<file path="src/rtl/alu_seq_exec_if.sv">
// ============================================================================
// alu_seq_exec_if : request/response handshake bundle for the ALU execute stage
// Rev 1.0
// ============================================================================
`default_nettype none

interface alu_seq_exec_if #(
  parameter int XLEN = 32
);
  logic            flush;
  logic            in_valid;
  logic            in_ready;
  logic [3:0]      alu_control;
  logic [XLEN-1:0] op_a;
  logic [XLEN-1:0] op_b;
  logic            out_valid;
  logic            out_ready;
  logic [XLEN-1:0] result;
  logic            zero;

  modport master (
    output flush, in_valid, alu_control, op_a, op_b, out_ready,
    input  in_ready, out_valid, result, zero
  );

  modport slave (
    input  flush, in_valid, alu_control, op_a, op_b, out_ready,
    output in_ready, out_valid, result, zero
  );
endinterface

`default_nettype wire

</file>
<file path="src/rtl/alu_seq_exec.sv">
// ============================================================================
// alu_seq_exec : execute stage, single-cycle ALU ops and bit-serial shifts
// Rev 1.0
// ============================================================================
`default_nettype none

module alu_seq_exec #(
  parameter int XLEN   = 32,
  parameter int SHAMTW = 5
) (
  input  wire logic       clk,
  input  wire logic       rst_n,
  alu_seq_exec_if.slave   bus
);

  localparam logic [3:0] ALU_NONE             = 4'd0;
  localparam logic [3:0] ALU_SHIFTL           = 4'd1;
  localparam logic [3:0] ALU_SHIFTR           = 4'd2;
  localparam logic [3:0] ALU_SHIFTR_ARITH     = 4'd3;
  localparam logic [3:0] ALU_ADD              = 4'd4;
  localparam logic [3:0] ALU_SUB              = 4'd5;
  localparam logic [3:0] ALU_XOR              = 4'd6;
  localparam logic [3:0] ALU_OR               = 4'd7;
  localparam logic [3:0] ALU_AND              = 4'd8;
  localparam logic [3:0] ALU_LESS_THAN_SIGNED = 4'd9;
  localparam logic [3:0] ALU_LESS_THAN        = 4'd10;
  localparam logic [3:0] ALU_COPY_B           = 4'd11;

  localparam logic [1:0] SH_LEFT  = 2'd0;
  localparam logic [1:0] SH_RIGHT = 2'd1;
  localparam logic [1:0] SH_ARITH = 2'd2;

  typedef enum logic [1:0] {
    ST_IDLE  = 2'd0,
    ST_SHIFT = 2'd1,
    ST_DONE  = 2'd2
  } state_t;

  state_t            state, state_nx;
  logic [SHAMTW-1:0] count, count_nx;
  logic [XLEN-1:0]   work, work_nx;
  logic [1:0]        sh_kind, sh_kind_nx;
  logic [XLEN-1:0]   result, result_nx;
  logic              zero, zero_nx;

  logic              accept;
  logic              is_shift;
  logic [1:0]        req_kind;
  logic [SHAMTW-1:0] shamt;
  logic [XLEN-1:0]   alu_out;
  logic [XLEN-1:0]   shift_one;

  assign accept = bus.in_valid && (state == ST_IDLE) && !bus.flush;
  assign shamt  = bus.op_b[SHAMTW-1:0];

  // Decode of the incoming request: shift class and single-cycle result.
  // A shift with zero amount completes immediately and returns op_a.
  always_comb begin
    is_shift = 1'b0;
    req_kind = SH_LEFT;
    alu_out  = '0;
    unique case (bus.alu_control)
      ALU_SHIFTL: begin
        is_shift = 1'b1;
        req_kind = SH_LEFT;
        alu_out  = bus.op_a;
      end
      ALU_SHIFTR: begin
        is_shift = 1'b1;
        req_kind = SH_RIGHT;
        alu_out  = bus.op_a;
      end
      ALU_SHIFTR_ARITH: begin
        is_shift = 1'b1;
        req_kind = SH_ARITH;
        alu_out  = bus.op_a;
      end
      ALU_ADD:              alu_out = bus.op_a + bus.op_b;
      ALU_SUB:              alu_out = bus.op_a - bus.op_b;
      ALU_XOR:              alu_out = bus.op_a ^ bus.op_b;
      ALU_OR:               alu_out = bus.op_a | bus.op_b;
      ALU_AND:              alu_out = bus.op_a & bus.op_b;
      ALU_LESS_THAN_SIGNED: alu_out = {{(XLEN-1){1'b0}}, ($signed(bus.op_a) < $signed(bus.op_b))};
      ALU_LESS_THAN:        alu_out = {{(XLEN-1){1'b0}}, (bus.op_a < bus.op_b)};
      ALU_COPY_B:           alu_out = bus.op_b;
      default:              alu_out = '0;
    endcase
  end

  always_comb begin
    shift_one = work;
    case (sh_kind)
      SH_LEFT:  shift_one = {work[XLEN-2:0], 1'b0};
      SH_RIGHT: shift_one = {1'b0, work[XLEN-1:1]};
      SH_ARITH: shift_one = {work[XLEN-1], work[XLEN-1:1]};
      default:  shift_one = work;
    endcase
  end

  // Next-state logic; flush overrides every transition but keeps result/zero.
  always_comb begin
    state_nx   = state;
    count_nx   = count;
    work_nx    = work;
    sh_kind_nx = sh_kind;
    result_nx  = result;
    zero_nx    = zero;

    if (bus.flush) begin
      state_nx = ST_IDLE;
      count_nx = '0;
    end else begin
      case (state)
        ST_IDLE: begin
          if (accept) begin
            if (is_shift && (shamt != '0)) begin
              state_nx   = ST_SHIFT;
              work_nx    = bus.op_a;
              count_nx   = shamt;
              sh_kind_nx = req_kind;
            end else begin
              state_nx  = ST_DONE;
              result_nx = alu_out;
              zero_nx   = (alu_out == '0);
            end
          end
        end
        ST_SHIFT: begin
          work_nx  = shift_one;
          count_nx = count - SHAMTW'(1);
          if (count == SHAMTW'(1)) begin
            state_nx  = ST_DONE;
            result_nx = shift_one;
            zero_nx   = (shift_one == '0);
          end
        end
        ST_DONE: begin
          if (bus.out_ready) begin
            state_nx = ST_IDLE;
          end
        end
        default: begin
          state_nx = ST_IDLE;
          count_nx = '0;
        end
      endcase
    end
  end

  always_ff @(posedge clk or negedge rst_n) begin
    if (!rst_n) begin
      state   <= ST_IDLE;
      count   <= '0;
      work    <= '0;
      sh_kind <= SH_LEFT;
      result  <= '0;
      zero    <= 1'b1;
    end else begin
      state   <= state_nx;
      count   <= count_nx;
      work    <= work_nx;
      sh_kind <= sh_kind_nx;
      result  <= result_nx;
      zero    <= zero_nx;
    end
  end

  assign bus.in_ready  = (state == ST_IDLE);
  assign bus.out_valid = (state == ST_DONE);
  assign bus.result    = result;
  assign bus.zero      = zero;

endmodule

`default_nettype wire

</file>
<file path="src/flat_wrapper.sv">
// flat-port wrapper written by rule: the top's interface ports become plain ports
module alu_seq_exec_flat 
#(
  parameter int XLEN   = 32,
  parameter int SHAMTW = 5
)
  (clk, rst_n, bus_flush, bus_in_valid, bus_alu_control, bus_op_a, bus_op_b, bus_out_ready, bus_in_ready, bus_out_valid, bus_result, bus_zero);
  alu_seq_exec_if #(.XLEN(XLEN)) bus_i ();
  input  wire logic clk;
  input  wire logic rst_n;
  input wire logic [$bits(bus_i.flush)-1:0] bus_flush;
  input wire logic [$bits(bus_i.in_valid)-1:0] bus_in_valid;
  input wire logic [$bits(bus_i.alu_control)-1:0] bus_alu_control;
  input wire logic [$bits(bus_i.op_a)-1:0] bus_op_a;
  input wire logic [$bits(bus_i.op_b)-1:0] bus_op_b;
  input wire logic [$bits(bus_i.out_ready)-1:0] bus_out_ready;
  output wire logic [$bits(bus_i.in_ready)-1:0] bus_in_ready;
  output wire logic [$bits(bus_i.out_valid)-1:0] bus_out_valid;
  output wire logic [$bits(bus_i.result)-1:0] bus_result;
  output wire logic [$bits(bus_i.zero)-1:0] bus_zero;
  assign bus_i.flush = bus_flush;
  assign bus_i.in_valid = bus_in_valid;
  assign bus_i.alu_control = bus_alu_control;
  assign bus_i.op_a = bus_op_a;
  assign bus_i.op_b = bus_op_b;
  assign bus_i.out_ready = bus_out_ready;
  assign bus_in_ready = bus_i.in_ready;
  assign bus_out_valid = bus_i.out_valid;
  assign bus_result = bus_i.result;
  assign bus_zero = bus_i.zero;
  alu_seq_exec #(.XLEN(XLEN), .SHAMTW(SHAMTW)) u_core (.clk(clk), .rst_n(rst_n), .bus(bus_i));
endmodule
</file>
<file path="config.mk">
export PLATFORM = ihp-sg13g2
export DESIGN_NAME = alu_seq_exec_flat
export DESIGN_NICKNAME = d
export VERILOG_FILES = /design/src/rtl/alu_seq_exec_if.sv /design/src/rtl/alu_seq_exec.sv /design/src/flat_wrapper.sv
export SDC_FILE = /design/constraint.sdc
export NUM_CORES = 1
export LEC_CHECK = 0
export CORE_AREA = 35 35 222 225
export DETAILED_ROUTE_END_ITERATION = 7
export DIE_AREA = 0 0 257 260
export DONT_BUFFER_PORTS = 1
export GPL_TIMING_DRIVEN = 0
export PLACE_DENSITY = 0.78
export SLEW_MARGIN = 40
export SYNTH_ARGS = -nofsm -noshare
export SYNTH_HDL_FRONTEND = slang
export SYNTH_SLANG_ARGS = --single-unit
</file>
<file path="constraint.sdc">
create_clock -name clk -period 5.4 [get_ports clk]
set_clock_uncertainty 0.05 [all_clocks]
set_input_delay 0.27 -clock clk [delete_from_list [all_inputs] [get_ports clk]]
set_output_delay 0.27 -clock clk [all_outputs]
set_load 0.02 [all_outputs]
</file>
==> results of run 1 <==
## area by class of cell
class	instances	area share (%)
Clock inverter	6	0.150
Timing Repair Buffer	126	4.21
Buffer	213	10.8
Sequential cell	74	16.7
Clock buffer	17	3.45
Multi-Input combinational cell	1388	63.2
Inverter	57	1.48
## per-layer routing
layer   share of wire (%)  GRT usage [%]  vias up
Metal2                 41           28.0     6399
Metal5                1.2          0.176        -
Metal4                 13           1.95       77
Metal3                 44           19.7     1132
Metal1                  -              -     6380
## sequential cells by signal (all words and copies together) (netlist names)
signal / flops
u_core.state: 2
u_core.work: 32
u_core.bus.result: 32
u_core.sh_kind: 2
u_core.count: 5
u_core.bus.zero: 1
## per-stage QoR
stage / total power (W) / std cells
floorplan: 0.00157 / 1732
global placement: 0.00176 / 1732
detailed placement: 0.00180 / 1858
CTS: 0.00244 / 1881
global route: 0.00256 / 1881
finish: 0.00246 / 1881
## kinds of logic after synthesis
| group | count (synthesis) |
|---|---|
| AND/OR/NAND/NOR | 768 |
| AO/OA/AOI/OAI | 512 |
| buffers and inverters | 270 |
| flip-flops | 74 |
| XOR/XNOR | 66 |
| multiplexers | 42 |
## cell usage after synthesis (all sizes together) (41+ instances only)
library cell    n  share of area [%]
a221oi         65                4.7
a21oi         125                5.7
mux2           42                3.8
o21ai         232                 11
inv            57                1.6
buf           213                 12
or2            56                2.5
nor3           54                2.5
dfrbpq         74                 18
nand2         213                7.7
and2           41                1.9
a21o           56                3.6
nand2b         56                2.6
nor2          132                4.9
nand3          78                3.5
## cells in the final DEF, fill, tap and decap left out, types with 2 or more instances in the layout
master / synthesis / layout
or3_1: 2 / 2
nand3b_1: 7 / 7
nor4_1: 33 / 33
or4_1: 9 / 9
nor3_2: 2 / 2
or2_1: 55 / 55
xor2_1: 26 / 26
and3_1: 10 / 10
a21oi_2: 3 / 3
nand2_1: 213 / 213
a22oi_1: 34 / 34
mux2_1: 41 / 41
nor2_2: 5 / 5
buf_4: 24 / 24
dfrbpq_1: 74 / 74
and3_2: 2 / 2
nand3_1: 78 / 78
nor2b_1: 34 / 34
nand4_1: 26 / 26
nor4_2: 3 / 3
nand2b_2: 3 / 3
inv_2: 6 / 6
and4_1: 10 / 10
a221oi_1: 65 / 65
nand2b_1: 53 / 53
nor3_1: 52 / 52
a21o_1: 56 / 56
xnor2_1: 40 / 40
o21ai_1: 232 / 232
buf_16: 6 / 22
and2_1: 40 / 40
a21oi_1: 122 / 122
inv_1: 51 / 57
buf_1: 137 / 263
buf_2: 25 / 25
buf_8: 21 / 22
nor2_1: 127 / 127
## critical path: stages
cell and delay, ns:
buf_1 0.14, inv_1 0.08, nor2_1 0.12, and2_1 0.11
buf_1 0.07, buf_2 0.10, buf_1 0.19, buf_1 0.17
buf_1 0.22, buf_1 0.18, buf_1 0.22, buf_1 0.16
buf_1 0.23, a221oi_1 0.44, nand4_1 0.18, or4_2 0.28
nor3_1 0.12, and4_1 0.19, a221oi_1 0.07
## worst min path at each step
stage | start | end | slack (ns) | cells after the start
finish | rst_n | u_core.count[4] | 0.04 | 0
CTS | bus_out_ready | u_core.state[1] | 0.05 | 2
detailed placement | u_core.work[4] | u_core.work[4] | 0.24 | 2
global route | rst_n | u_core.count[4] | 0.06 | 0
global placement | u_core.work[16] | u_core.work[16] | 0.23 | 2
floorplan | u_core.work[4] | u_core.work[4] | 0.22 | 2
## where the power goes
part           total (W)  internal (W)  switching (W)
clock           0.000633      0.000446       0.000186
combinational   0.000788      0.000330       0.000458
sequential       0.00104      0.000926       0.000112
total            0.00246       0.00170       0.000756
==> results.toml, run 1 <==
[synthesis]
synthXorXnorAreaFrac_pct = 4.79
syn_avg_cell_area_um2 = 11.6
yosysSeqAreaShare_pct = 18.1
syn_area_um2 = 20000
synth_cells = 1732
synthMuxAreaShare_pct = 3.82
synth_compound_area_share_pct = 26.4
ys.flop_type = "dfrbpq_1"
yosysUniqueCellTypes = 42
synth_comb_area_leader = "simple AND/OR/NAND/NOR gates"
syn_nets = 1805
yosys_warnings = 1
ys_seq_elements = 74
synth-simple-area-share_pct = 33.6

[floorplanning]
start_util_pct = 57.9
fp.dieH_um = 260
rows = 49
fp.dieArea_um2 = 66800
die_x_um = 257
ios = 108
core_area_um2 = 34600
n_tap_cell = 0

[detailed_routing]
viasPerCell = 7.44
wl_metal2_mm = 26.4
dr.first_iter.drc_count = 1609
wl_metal3_mm = 28.5
drc_errors = 0
wl_mm = 64.3
drtPass1Iterations = 7
wl_metal4_mm = 8.61
routed-via-count = 13988
routedWlPerCell_um = 34.2
antenna_left = 0

[clock_network]
cts_buffer_depth = 2
clock_sinks = 74
hold_buffers = 0
cts.clk_slew.worst_paths_ns = 0.03
ctsResizeCount = 0
cts_root_buffer = "buf_8"
cts_tree = "built"
h-tree-depth = 4
post-cts-setup-buffers = 0
clock_latency_ns = 0.29
cts_made_buffers = 17

[cells_and_area]
multi_input_area_um2 = 13700
diodes = 0
seq_area_um2 = 3630
area_growth_pct = 8.48
fill_cells = 1942
fin_util_pct = 62.8
fin_nets = 1950
drive_above_1_share_pct = 6.49
design_area_um2 = 21700

[placement]
dp_slack_ns = 1.79
postPlaceCellArea_um2 = 20900
portBuffers = 0
gp_congestion = 0.529
dpl.hpwl_mm = 53.4

[power_and_ir_drop]
ir_drop_v = 0.00367
pwr_density_cell_nw_per_um2 = 113
leakage_nw = 917

[global_route]
gr-total-overflow = 0
grt_max_degree = 75
grt_usage_pct = 12.2
grt_pass1_vias = 12908
antenna_found_initial = 0
grt_pass1_wl_mm = 94.5

[sta]
relSlewSlack_pct = 79.4
worstMarginPinSlew_ns = 0.516
rsz0062_at_grt = "false"
final.setup.worst_slack_ns = 1.95
drv_fanout = 1
timing.setup.tns_ns = 0
layout_min_cycle_time_ns = 3.45
finalSetupViolCount = 0
finalMaxSlewViolations = 0
fmax_mhz = 290
hold_viol = 0
whs_ns = 0.0403
timing.final.crit_share_pct = 63.9

[run_status]
violations = "fanout limit"
status = "finished with violations"

[critical_path]
worstSetupPathType = "in -> reg"
endpoint = "u_core.bus.zero"
regToRegEndpoint = "u_core.bus.zero"
cp_data_arrival_time_ns = 3.56
rr_worst_depth = 16
crit_path_start = "bus_alu_control[2]"
crit_fanout = 8
cp.required_ns = 5.51
startpoint_type = "primary input"
reg2reg_slack_ns = 2.96
critPathCaptureType = "register"
regToRegStartpoint = "u_core.state[1]"

[run]
maxCapViolations = 0

[hold_path]
hp-class = "in -> async"
No activity file was read; power rests on OpenSTA's default activity.
==> inputs of run 2 (changes only) <==
- clock period: 5.4 -> 3.2 ns (I/O delays scaled with it)
==> run 2 against run 1 <==
Effect of this change:
- the run ends with hold timing, fanout limit, setup timing unresolved
- combinational power is 70% higher
- critical path depth is the same
- via count up 1.0%
- clock power grew 69%
- sequential share of layout area decreased by 0.069 points
- die area is the same
- routed wire length up 0.32%
- utilization increased by 0.26 points
- critical path type unchanged
- largest cell class unchanged
==> results.toml, run 2 (same netlist as run 1, synthesis figures left out) <==
[critical_path]
crit_fanout = 8
cp_data_arrival_time_ns = 3.31
worstSetupPathType = "in -> reg"
cp.required_ns = 3.31
startpoint_type = "primary input"
rr_worst_depth = 16
critPathCaptureType = "register"

[cells_and_area]
final_common_cell = "buf_1"
diodes = 0
largestRegisters = "u_core.bus.result x32, u_core.work x32, u_core.count x5"
area_growth_pct = 8.93
drive_above_1_share_pct = 6.57
fill_cells = 1934
final_cells = 1888
design_area_um2 = 21800
seq_area_um2 = 3630
fin_nets = 1957
multi_input_area_um2 = 13700
layout_common_cells = "buf_1, o21ai_1, nand2_1, nor2_1, a21oi_1"

[clock_network]
h-tree-depth = 4
cts_made_buffers = 17
cts_root_buffer = "buf_8"
cts_buffer_depth = 2
cts_tree = "built"
cts.clk_slew.worst_paths_ns = 0.03
clock_latency_ns = 0.30
clock_sinks = 74

[run_status]
violations = "hold timing, fanout limit, setup timing"
status = "finished with violations"

[placement]
portBuffers = 0
postPlaceCellArea_um2 = 20900
gp_congestion = 0.529
dpl.hpwl_mm = 53.4
dp.cells = 1858

[power_and_ir_drop]
ir_drop_v = 0.00575
power_w = 0.00416
leakage_nw = 913
pwr_density_cell_nw_per_um2 = 191

[hold_path]
hp-class = "in -> async"

[global_route]
grt_usage_pct = 12.3
antenna_found_initial = 0
grt_max_degree = 58
gr-total-overflow = 0
grt_pass1_wl_mm = 94.7
grt_pass1_vias = 12926

[sta]
relSlewSlack_pct = 79.8
timing.final.crit_share_pct = 100
finalSetupViolCount = 1
drv_fanout = 1
final.setup.worst_slack_ns = -0.00173
worstMarginPinSlew_ns = 0.507
fmax_mhz = 312
finalMaxSlewViolations = 0
whs_ns = -0.0600
layout_min_cycle_time_ns = 3.20
hold_viol = 55
timing.setup.tns_ns = -0.00173
rsz0062_at_grt = "true"

[detailed_routing]
antenna_left = 0
routedWlPerCell_um = 34.2
viasPerCell = 7.48
routed-via-count = 14131
wl_mm = 64.5
drc_errors = 0
wl_metal2_mm = 26.3
wl_metal3_mm = 28.5
dr.first_iter.drc_count = 1615
wl_metal4_mm = 8.86
drtPass1Iterations = 4

[floorplanning]
n_tap_cell = 0
fp.dieH_um = 260
ios = 108
rows = 49
die_x_um = 257
fp.dieArea_um2 = 66800
core_area_um2 = 34600
start_util_pct = 57.9

[run]
maxCapViolations = 0
==> run 2: cell types whose count changed in the layout (fill, tap and decap cells not counted), sizes merged <==
cell	change
dlygate4sd3	+3
buf	+4
==> run 2: stage by stage <==
| stage | setup slack, ns | utilization (%) |
|---|---|---|
| finish | -0.00173 | 63.0 |
| global placement | 0.0541 | 57.9 |
| global route | -0.123 | 63.0 |
| floorplan | 0.627 | - |
| CTS | 0.0189 | 62.9 |
| detailed placement | -0.297 | 60.5 |
==> run 2: worst paths after layout <==
kind / to / slack [ns] / from
min in group clk: u_core.work[30] / 0.04 / bus_op_a[30]
worst min register to register: u_core.work[4] / 0.25 / u_core.work[4]
worst max register to register: u_core.bus.zero / 0.75 / u_core.state[1]
max in group asynchronous: u_core.state[0] / 2.43 / rst_n
worst max-delay path: u_core.bus.zero / -0.002 / bus_alu_control[2]
worst min-delay path: u_core.bus.result[12] / -0.06 / rst_n
==> run 2: cell type report <==
type,instances,share of cell area [%]
inverters,57,1.47
plain buffers,213,10.7
repair buffers,133,4.56
clock inverters,6,0.150
multi-input cells,1388,63.0
flip-flops and latches,74,16.6
clock buffers,17,3.44
==> run 2: worst max-delay path: stages <==
cell      delay [ns]
buf_1           0.16
inv_1           0.09
nor2_1          0.23
and2_1          0.15
buf_1           0.08
buf_2           0.11
buf_1           0.21
buf_1           0.19
buf_1           0.25
buf_1           0.21
buf_1           0.26
buf_1           0.18
buf_1           0.27
a221oi_1        0.28
nand4_1         0.08
or4_2           0.11
nor3_1          0.04
and4_1          0.11
a221oi_1        0.12
==> run 2: repair_timing <==
action                                  CTS  global route
gates resized for setup                   0             1
hold buffers                              3             0
endpoints found under the setup margin    0            16
endpoints found under the hold margin    11             0
setup buffers                             0             2
==> run 2: power breakdown <==
part | switching, W | total [W] | internal, W
logic | 0.000777 | 0.00134 | 0.000560
clock network | 0.000315 | 0.00107 | 0.000752
registers | 0.000189 | 0.00175 | 0.00156
total | 0.00128 | 0.00416 | 0.00287
==> run 2: layer usage <==
layer / up-vias / part of all wire [%] / global-route usage, %
Metal1: 6387 / - / -
Metal2: 6482 / 41 / 28.1
Metal3: 1175 / 44 / 19.8
Metal4: 87 / 14 / 1.95
Metal5: - / 1.3 / 0.176
==> inputs of run 3 (changes only) <==
- CORE_AREA: 35 35 222 225 -> 18 18 205 208
- DIE_AREA: 0 0 257 260 -> 0 0 223 226
==> run 3 against run 2 <==
Effect of this change:
- the run ends with fanout limit unresolved
- non-clock buffer count rose by 18
- setup slack improved by 0.068 ns
- critical path depth fell by 1
- total power rose by 0.57%
- global-route usage rose by 4.1 points
- design area rose by 0.92%
- via count rose by 0.68%
- routed wire length fell by 1.7%
==> results.toml, run 3 (same netlist as run 1, synthesis figures left out) <==
[power_and_ir_drop]
comb_power_share_pct = 32.7
seqPwrFrac_pct = 41.7
switchingPower_w = 0.00130
p_clk_share_pct = 25.7
leakage_nw = 946
ir_drop_v = 0.00400
pwr_density_cell_nw_per_um2 = 190
switching_share_pct = 31.0
p_int_w = 0.00288

[run_status]
violations = "fanout limit"
status = "finished with violations"

[critical_path]
startpoint_type = "primary input"
worstSetupPathType = "in -> reg"
critPathCaptureType = "register"
crit_fanout = 8
cp_slowest_cell = "nor2_1"
path_buf_inv = 9
crit_path_cell_trace = "buf_1 > inv_1 > nor2_1 > and2_1 > buf_1 > buf_1 > buf_1 > buf_1 > buf_1 > buf_8 > buf_1 > a21o_1 > nand3_1 > nand4_1 > or4_2 > nor3_1 > and4_1 > a221oi_1"
rr_worst_depth = 16
max_stage_delay_ns = 0.26
path_common_cell = "buf_1"
cp_data_arrival_time_ns = 3.24
cp.required_ns = 3.31
cp_num_cells = 18
cp_top_family = "buffers and inverters"

[floorplanning]
core_area_um2 = 35300
rows = 50
fp.dieArea_um2 = 50400
ios = 108
n_tap_cell = 0
start_util_pct = 56.7
fp.dieH_um = 226
die_x_um = 223

[cells_and_area]
fin_util_pct = 62.3
area_growth_pct = 9.94
drive_above_1_share_pct = 6.82
largestRegisters = "u_core.bus.result x32, u_core.work x32, u_core.count x5"
final_common_cell = "buf_1"
layout_common_cells = "buf_1, o21ai_1, nand2_1, nor2_1, a21oi_1"
diodes = 0
fill_cells = 2003
fin_nets = 1975

[sta]
timing.final.crit_share_pct = 97.9
drv_fanout = 1
relSlewSlack_pct = 80.8
worstMarginPinSlew_ns = 0.481
hold_viol = 0
finalMaxSlewViolations = 0
whs_ns = 0.0713
fmax_mhz = 319
finalSetupViolCount = 0
rsz0062_at_grt = "false"
layout_min_cycle_time_ns = 3.13

[placement]
portBuffers = 0
gp_congestion = 0.562
dpl.hpwl_mm = 51.3

[detailed_routing]
dr.first_iter.drc_count = 1830
routedWlPerCell_um = 33.3
drc_errors = 0
routed-via-count = 14227
viasPerCell = 7.46
wl_mm = 63.4
drtPass1Iterations = 5
antenna_left = 0

[clock_network]
cts_tree = "built"
clock_sinks = 74
h-tree-depth = 4
cts_buffer_depth = 2
cts_root_buffer = "buf_8"
clock_latency_ns = 0.30
cts_made_buffers = 17
cts.clk_slew.worst_paths_ns = 0.03

[global_route]
grt_pass1_vias = 12940
grt_pass1_wl_mm = 94.0
gr-total-overflow = 0
antenna_found_initial = 0
grt_usage_pct = 16.4
grt_max_degree = 23

[hold_path]
hp-class = "in -> reg"
hold_depth = 3

[run]
maxCapViolations = 0
-- run 3: per-stage QoR --
| step | TNS [ns] | area (um^2) | setup slack [ns] | total power (W) | std cells |
|---|---|---|---|---|---|
| final | 0 | 22000 | 0.0666 | 0.00418 | 1906 |
| after detailed placement | -1.61 | 20900 | -0.269 | 0.00303 | 1858 |
| after floorplan | 0 | 20000 | 0.627 | 0.00266 | 1732 |
| after global routing | 0 | 22000 | 0.00527 | 0.00434 | 1906 |
| after global placement | 0 | 20000 | 0.00728 | 0.00296 | 1732 |
| after CTS | 0 | 21800 | 0.0283 | 0.00413 | 1889 |
-- run 3: tightest hold or removal path, stage by stage --
cell and delay, ns:
buf_8 0.06, a21oi_1 0.08, o21ai_1 0.07
-- run 3: worst paths after layout --
| path | from | to | slack (ns) |
|---|---|---|---|
| worst max-delay path | bus_alu_control[2] | u_core.bus.zero | 0.07 |
| worst min-delay path | bus_op_a[28] | u_core.work[28] | 0.07 |
| worst max register to register | u_core.state[1] | u_core.bus.zero | 0.76 |
| worst min register to register | u_core.work[4] | u_core.work[4] | 0.25 |
| max in group asynchronous | rst_n | u_core.bus.result[4] | 2.13 |
| min in group asynchronous | rst_n | u_core.work[28] | 0.39 |
-- run 3: power groups by stage --
stage	Sequential (W)	Combinational (W)	Clock, W
after floorplan	0.00170	0.000960	0
after global placement	0.00175	0.00121	0
after detailed placement	0.00175	0.00128	0
after CTS	0.00174	0.00131	0.00108
after global routing	0.00176	0.00147	0.00111
final	0.00174	0.00137	0.00107
-- run 3: what timing repair did --
action | 4_1_cts | 5_1_grt
hold buffers | 8 | 0
hold endpoints to repair | 23 | 0
setup endpoints to repair | 0 | 11
resized for setup | 0 | 4
setup buffers | 0 | 8
-- run 3: cell type report --
type | instances | area [um^2] | area share [%]
plain buffers | 213 | 2340 | 10.6
inverters | 57 | 321 | 1.46
clock buffers | 17 | 749 | 3.41
repair buffers | 151 | 1180 | 5.38
flip-flops and latches | 74 | 3630 | 16.5
clock inverters | 6 | 32.7 | 0.148
multi-input cells | 1388 | 13800 | 62.5
-- run 3: per-layer routing --
metal	GRT usage (%)	routed length, um	vias up
Metal1	-	-	6448
Metal2	39.0	26400	6540
Metal3	25.3	27600	1177
Metal4	2.37	8770	62
Metal5	0.196	650	-
